<file path="config.mk">
export PLATFORM = asap7
export DESIGN_NAME = pair_topk_sorter
export DESIGN_NICKNAME = d
export VERILOG_FILES = /design/src/rtl/pair_topk_sorter.sv
export SDC_FILE = /design/constraint.sdc
export NUM_CORES = 2
export LEC_CHECK = 0
export BUFFER_PORTS_ARGS = -buffer_cell BUFx2_ASAP7_75t_R
export CORE_ASPECT_RATIO = 1.1
export CORE_UTILIZATION = 30
export CORNER = TC
export DETAILED_ROUTE_END_ITERATION = 12
export RECOVER_POWER = 50
export SETUP_SLACK_MARGIN = 20.0
export SYNTH_ARGS = -nofsm -noshare
export SYNTH_HDL_FRONTEND = slang
export SYNTH_SLANG_ARGS = --single-unit
</file>
<file path="constraint.sdc">
# times in ps, capacitances in fF
create_clock -name clk -period 510 [get_ports clk]
set_input_delay 51 -clock clk [delete_from_list [all_inputs] [get_ports clk]]
set_output_delay 51 -clock clk [all_outputs]
set_load 5 [all_outputs]
</file>
<file path="src/rtl/pair_topk_sorter.sv">
// Keeps the NUM_PAIRS smallest-distance candidate pairs in a sorted register file.
// Once the last candidate arrives, it streams the kept pairs out in ascending distance order.
module pair_topk_sorter #(
    parameter int NUM_POINTS = 1000,
    parameter int NUM_PAIRS  = 16,
    parameter int DIST_W     = 40,
    localparam int PW        = $clog2(NUM_POINTS),
    localparam int KW        = $clog2(NUM_PAIRS + 1)
) (
    input  logic              clk,
    input  logic              rst,
    input  logic [PW-1:0]     cand_pointa,
    input  logic [PW-1:0]     cand_pointb,
    input  logic [DIST_W-1:0] cand_dist,
    input  logic              cand_last,
    input  logic              cand_vld,
    output logic              cand_rdy,
    output logic [PW-1:0]     pointa_out,
    output logic [PW-1:0]     pointb_out,
    output logic              points_out_vld,
    input  logic              points_out_rdy,
    output logic              points_out_last,
    output logic [KW-1:0]     kept_cnt,
    output logic [31:0]       drop_cnt
);

    typedef enum logic {COLLECT = 1'b0, DRAIN = 1'b1} state_t;

    state_t state_reg, state_next;

    // Slot storage. Slot 0 is the smallest distance; valid slots are contiguous from 0.
    logic [NUM_PAIRS-1:0][PW-1:0]     a_reg, a_next;
    logic [NUM_PAIRS-1:0][PW-1:0]     b_reg, b_next;
    logic [NUM_PAIRS-1:0][DIST_W-1:0] d_reg, d_next;
    logic [NUM_PAIRS-1:0]             vld_reg, vld_next;

    logic [KW-1:0] kept_reg;
    logic [31:0]   drop_reg;

    logic [NUM_PAIRS-1:0] le;
    logic                 accept, out_hs, full, insert, set_done;

    // Neighbour views: "dn" is the slot below (candidate feeds slot 0), "up" the slot above.
    logic [NUM_PAIRS-1:0][PW-1:0]     a_dn, a_up, b_dn, b_up;
    logic [NUM_PAIRS-1:0][DIST_W-1:0] d_dn, d_up;
    logic [NUM_PAIRS-1:0]             vld_dn, vld_up, le_dn;

    assign accept   = cand_vld && cand_rdy;
    assign out_hs   = points_out_vld && points_out_rdy;
    assign full     = vld_reg[NUM_PAIRS-1];
    // Every valid slot <= candidate means a full store rejects it outright.
    assign insert   = accept && !le[NUM_PAIRS-1];
    assign set_done = out_hs && (kept_reg == KW'(1));

    assign a_dn   = {a_reg[NUM_PAIRS-2:0], cand_pointa};
    assign b_dn   = {b_reg[NUM_PAIRS-2:0], cand_pointb};
    assign d_dn   = {d_reg[NUM_PAIRS-2:0], cand_dist};
    assign vld_dn = {vld_reg[NUM_PAIRS-2:0], 1'b1};
    assign le_dn  = {le[NUM_PAIRS-2:0], 1'b1};
    assign a_up   = {PW'(0), a_reg[NUM_PAIRS-1:1]};
    assign b_up   = {PW'(0), b_reg[NUM_PAIRS-1:1]};
    assign d_up   = {DIST_W'(0), d_reg[NUM_PAIRS-1:1]};
    assign vld_up = {1'b0, vld_reg[NUM_PAIRS-1:1]};

    genvar gi;
    generate
        for (gi = 0; gi < NUM_PAIRS; gi++) begin : gen_slot
            logic take_cand;
            logic shift_up;

            // Sorted contents make le a thermometer code; its length is the insert position.
            assign le[gi]    = vld_reg[gi] && (d_reg[gi] <= cand_dist);
            assign take_cand = insert && !le[gi] && le_dn[gi];
            assign shift_up  = insert && !le_dn[gi];

            assign a_next[gi]   = take_cand ? cand_pointa : shift_up ? a_dn[gi]
                                : out_hs ? a_up[gi] : a_reg[gi];
            assign b_next[gi]   = take_cand ? cand_pointb : shift_up ? b_dn[gi]
                                : out_hs ? b_up[gi] : b_reg[gi];
            assign d_next[gi]   = take_cand ? cand_dist : shift_up ? d_dn[gi]
                                : out_hs ? d_up[gi] : d_reg[gi];
            assign vld_next[gi] = take_cand ? 1'b1 : shift_up ? vld_dn[gi]
                                : out_hs ? vld_up[gi] : vld_reg[gi];
        end
    endgenerate

    always_ff @(posedge clk) begin
        a_reg <= a_next;
        b_reg <= b_next;
        d_reg <= d_next;
    end

    always_ff @(posedge clk or posedge rst) begin
        if (rst) begin
            vld_reg <= '0;
        end else begin
            vld_reg <= vld_next;
        end
    end

    always_ff @(posedge clk or posedge rst) begin
        if (rst) begin
            kept_reg <= '0;
        end else if (insert && !full) begin
            kept_reg <= kept_reg + KW'(1);
        end else if (out_hs) begin
            kept_reg <= kept_reg - KW'(1);
        end
    end

    // Any accept while full loses one pair: either an evicted tail slot or the candidate itself.
    always_ff @(posedge clk or posedge rst) begin
        if (rst) begin
            drop_reg <= '0;
        end else if (state_reg == DRAIN && state_next == COLLECT) begin
            drop_reg <= '0;
        end else if (accept && full && drop_reg != 32'hFFFF_FFFF) begin
            drop_reg <= drop_reg + 32'd1;
        end
    end

    always_ff @(posedge clk or posedge rst) begin
        if (rst) begin
            state_reg <= COLLECT;
        end else begin
            state_reg <= state_next;
        end
    end

    always_comb begin
        state_next = state_reg;
        case (state_reg)
            COLLECT: if (accept && cand_last) state_next = DRAIN;
            DRAIN:   if (set_done || !vld_reg[0]) state_next = COLLECT;
            default: state_next = COLLECT;
        endcase
    end

    always_comb begin
        cand_rdy        = (state_reg == COLLECT);
        points_out_vld  = (state_reg == DRAIN) && vld_reg[0];
        points_out_last = points_out_vld && (kept_reg == KW'(1));
        pointa_out      = points_out_vld ? a_reg[0] : '0;
        pointb_out      = points_out_vld ? b_reg[0] : '0;
    end

    assign kept_cnt = kept_reg;
    assign drop_cnt = drop_reg;

endmodule

</file>
* Word level (Yosys, flattened, before mapping)
Cells that the tools add are included.
Storage, ports and cells: flip-flop bits (word level) 1014, input bits 65, word-level logic and storage cells 381
Cells by class: add/sub/neg operators 3, $lt $le $gt $ge 16, eq/ne operators 2, muxes and demuxes 196, bitwise operators 2, reductions and logical operators 95
Operator list (count):
- $mux 40 | 47
- $mux 10 | 95
- $le 40x40->1 | 16
- $mux 32 | 2
- $logic_and 1x1->1 | 58
- $mux 1 | 49
- $reduce_bool 3->1 | 15
- $add 32x1->32 const B | 1
- $ne 32x32->1 const B | 1
- $logic_not 1->1 | 18
- $mux 5 | 2
- $reduce_bool 2->1 | 3
- $add 5x1->5 const B | 1
- $eq 5x1->1 const B | 1
- $sub 5x1->5 const B | 1
- $not 1->1 | 2
- $pmux 1 s2 | 1
- $logic_or 1x1->1 | 1

* Depth between registers and ports, before layout
depth after elaboration 9, depth in mapped cells 15, depth with buffers taken out 9

* Least setup slack after synthesis
No wires, ideal clock.
path kind input to register, start input port cand_dist[14], end register vld_reg[3], setup time 28.0 ps, arrival time 462.4 ps, data required time 482.0 ps, slack 19.6 ps, stages 13, cells stage by stage BUFx3 > XNOR2x2 > OR5x1 > OR2x2 > OR4x1 > OA31x2 > OA21x2 > BUFx3 > BUFx2 > BUFx2 > BUFx2 > AO222x2 > OAI21x1
On the way: longest elaborated chain between the ends 7
RTL lines:
- start: declaration | RTL line 14 | input logic [DIST_W-1:0] cand_dist,
- $le 40x40->1 | RTL line 72 | assign le[gi] = vld_reg[gi] && (d_reg[gi] <= cand_dist);
- $logic_and 1x1->1 | RTL line 72
- $logic_not 1->1 | RTL line 52 | assign insert = accept && !le[NUM_PAIRS-1];
- $logic_and 1x1->1 | RTL line 52
- $logic_and 1x1->1 (on tied branches) | RTL line 74, 73
- $mux 1 / $logic_and 1x1->1 (equally long branches) | RTL line 82, 73
- $mux 1 / $reduce_bool 3->1 (equally long branches)
- end signal: assignment | RTL line 97 | vld_reg <= vld_next;
- end: declaration | RTL line 35 | logic [NUM_PAIRS-1:0] vld_reg, vld_next;
Several ways; a longest one is shown, not always the timed one. A chain may end at the register's enable or synchronous reset.

* Worst setup path in the final report
start register d_reg[628] (netlist name), end register d_reg, in the netlist d_dn[533]
On the way: longest elaborated chain between the ends 7
RTL lines:
- start: declaration | RTL line 34 | logic [NUM_PAIRS-1:0][DIST_W-1:0] d_reg, d_next;
- start signal: assignment | RTL line 90 | d_reg <= d_next;
- $le 40x40->1 (*) | RTL line 72
- $logic_and 1x1->1 (*) | RTL line 72
- $logic_not 1->1 (*) | RTL line 52
- $logic_and 1x1->1 (*) | RTL line 52
- $logic_and 1x1->1 (on tied branches) | RTL line 74, 73
- $mux 40 / $logic_and 1x1->1 (equally long branches) | RTL line 80, 73
- $mux 40 / $reduce_bool 3->1 (equally long branches)
Mark *: on every way between the ends. The rest lies on a longest branch, timed or not.

==> summary.txt <==
Run status
  • Status: finished with violations
  • Failing checks: setup timing

Critical path
  • CP Depth: 12
  • Startpoint Class: register
  • Critical path class: register to register
  • R2r setup slk: -26 ps
  • CP bufs+invs: 3
  • CP max stage delay: 64 ps
  • CP cell instances: XNOR2x2 > OR4x1 > OR3x1 > OR4x1 > OA31x2 > OA21x2 > BUFx3 > OA211x2 > BUFx10 > BUFx6f > AOI211x1 > OA22x2
  • Crit. Startpoint: d_reg[628]$_DFFE_PP_
  • Worst path required time: 597 ps
  • FF-to-FF End: d_dn[533]$_DFFE_PP_
  • FF-to-FF path depth: 12
  • Crit Reg-Reg Startpoint: d_reg[628]$_DFFE_PP_
  • CP max FO: 29
  • CP top delay family: compound AO/OA/AOI/OAI gates
  • Slowest cell on the critical path: DFFHQNx1
  • Critical path capture point: d_dn[533]$_DFFE_PP_
  • Worst setup EP type: register
  • Crit path DAT: 622 ps
  • Crit path top cell by count: OR4x1

GRT
  • Pin count of the biggest net entering global routing: 107
  • Vias in the first global route: 81.35k
  • First-pass GRT wire length: 51.54 mm
  • GRT Total Usage: 10.87%
  • Gr ovfl total: 0

Clock network
  • Clock insertion delay at the later pin of the skew report: 113 ps
  • CTS tree: built
  • Root buffer cell: BUFx16f
  • Clock sink count: 1,014
  • Clock Path Buffers: 3
  • Clk slew on worst S/H paths: 16 ps
  • Num CTS Buffers: 61
  • CTS H-tree depth: 2

Synth
  • Post-Synthesis Cells: 8,317
  • Sequential-to-total area share from yosys stat: 27.78%
  • YS warnings: 1
  • Synthesized cell area: 1082 µm²
  • Top-count cell post-synth: DFFHQNx1
  • Largest area contributor in the netlist: DFFHQNx1
  • #FFs+latches synth: 1,014
  • Dominant synthesized flop cell: DFFHQNx1
  • Top-area cell type share of the netlist area: 25.88%
  • Syn_area_per_cell: 0.1300 µm²
  • Asr flop ratio synth: 5.325%
  • Leading post-synthesis cells by instance count: 960 x DFFHQNx1, 895 x INVx1, 838 x BUFx2, 564 x AO32x1, 455 x OA22x2
  • Top area cells in the synthesized netlist: DFFHQNx1 26%, OA22x2 6.1%, AO32x1 6.1%
  • Synth unique cells: 51

Timing
  • Count of final setup violators: 574
  • Max Freq: 1867 MHz
  • Setup ws final: -25.54 ps
  • Fin crit share: 105.0%
  • Max Slew Vio Count: 0
  • Clock Skew: 17.64 ps
  • Post-route setup TNS: -3960 ps
  • RSZ-0062 raised after global routing: yes
  • Final Hold Vio Count: 0
  • Slew headroom: 4.582%
  • Worst-margin pin slew: 305.3 ps
  • Min Tclk post-route: 535.5 ps
  • Fin Hold WS: 21.95 ps

Floorplan
  • Die area: 3850 µm²
  • Die W: 59.25 µm
  • FP Rows: 232
  • Initial core utilization: 30.19%
  • Die Y-Extent: 64.97 µm
  • Core area: 3582 µm²
  • # IOs: 125

Layout
  • Final Util: 34.46%
  • Final instance area: 1235 µm²
  • Post-Layout Cell Count: 9,764
  • Final #Nets: 9,082
  • N_diodes: 0
  • Fillers: 15.83k
  • Share of layout cells above drive strength 1: 43.18%
  • Number of flip-flops in the largest register: 600
  • Area Growth Syn to Fin: 14.15%

Placement
  • Cells after DPL: 9,456
  • Pre-CTS setup slack: -59.04 ps
  • Placed Area: 1170 µm²
  • IO buf count: 124
  • GPL Wtd Cong: 0.6312
  • HPWL after DPL: 27.30 mm

Pwr
  • Internal cell power: 11.91 mW
  • Combinational Power Share: 58.8%
  • Max VDD drop: 5025 µV
  • Reg power frac: 28.9%
  • Switching share of power: 38.39%
  • Power Density: 15,660 nW/µm²
  • Total power: 19.34 mW
  • P_leak: 1121 nW
  • Net switching power: 7.424 mW
  • Clock share of power: 12.3%

Worst hold path
  • Hold path depth: 3
  • Type of the worst min-delay path: primary input to register

Routing
  • WL per Instance: 3.763 µm
  • DRT iter0 DRCs: 2,930
  • Vias: 93.84k
  • Final antenna-violating net count: 0
  • DRT Wirelength: 36.74 mm
  • Residual DRC: 0
  • Vias per cell: 9.610
  • Drt first pass iters: 5

Flow run
  • Max_cap viols: 0
[cells in the final DEF (no fill, tap or decap), drive strengths merged, types with 12 or more instances in the layout]
master	count
NOR3	27
NOR2	100
AO221	372
AO222	17
DFFASRHQN	54
AND5	13
OR5	89
AOI22	129
AOI211	273
OA22	455
AOI221	78
OA21	242
OR4	132
AO32	564
TIEHI	54
AO22	22
XOR2	72
NAND2	142
AO21	397
OAI21	180
AO211	18
OR2	163
NAND3	12
OA211	325
DFFHQN	960
AND2	287
XNOR2	387
OA222	80
OR3	150
BUF	1665
OAI22	38
INV	908
AND4	142
AOI21	59
MAJ	146
AND3	299
[layout make-up]
type                       instances  area (µm²)  area share (%)
multi-input combinational       5421       666.4           53.98
tie                               54       2.362          0.1913
clock inverter                    16       2.712          0.2197
tap                              698       20.35           1.649
inverter                         896       39.21           3.176
sequential                      1014       300.4           24.33
clock buffer                      96       32.29           2.616
timing repair buffer            1569       170.8           13.83
[worst reg2reg max path: stages (launching register included)]
cell,delay [ps]
DFFHQNx1,64
XNOR2x2,41
OR4x1,56
OR3x1,38
OR4x1,39
OA31x2,27
OA21x2,29
BUFx3,29
OA211x2,60
BUFx10,40
BUFx6f,52
AOI211x1,16
OA22x2,25
[routing by layer]
metal	GRT usage, %	part of all wire, %	up-vias	wire, µm
M6	0	0.16	0	60
M7	0	0	-	0
M4	3.391	14	716	5172
M1	-	-	32790	-
M5	2.439	3.5	27	1277
M3	23.25	50	8000	18340
M2	23.56	32	52300	11890
[cells by family after synthesis]
family	synth area share (%)
AO/OA/AOI/OAI	39.40
buffers and inverters	10.70
AND/OR/NAND/NOR	13.53
flip-flops	27.78
XOR/XNOR	6.816
adder cells (fa/ha/maj)	1.771
other	0.004044
[power by group through the flow]
stage / clock network, mW / logic, mW / registers, mW
global placement: 0 / 10.7 / 5.63
finish: 2.38 / 11.4 / 5.59
floorplan: 0 / 8.51 / 5.60
CTS: 2.38 / 11.2 / 5.57
global route: 2.45 / 11.7 / 5.64
detailed placement: 0 / 10.8 / 5.65
[worst min path at each step]
| stage | from | end | slack [ps] |
|---|---|---|---|
| 3_3_place_gp | a_dn[26]$_DFFE_PP_ | a_dn[26]$_DFFE_PP_ | 53 |
| 6_report | cand_dist[3] | d_dn[43]$_DFFE_PP_ | 22 |
| 4_1_cts | points_out_rdy | kept_cnt[0]$_DFFE_PP0P_ | 0.07 |
| 2_1_floorplan | a_dn[26]$_DFFE_PP_ | a_dn[26]$_DFFE_PP_ | 51 |
| 3_5_place_dp | a_dn[26]$_DFFE_PP_ | a_dn[26]$_DFFE_PP_ | 53 |
| 5_1_grt | cand_dist[3] | d_dn[43]$_DFFE_PP_ | 13 |
[timing repair]
item / in CTS / in global routing
setup endpoints to repair: 918 / 969
endpoints found under the hold margin: 356 / 0
hold buffers: 95 / 0
gates resized for setup: 203 / 26
gates cloned: 22 / 6
pin swaps: 59 / 27
setup buffers: 62 / 11
Power figures use the tool's default switching activity.
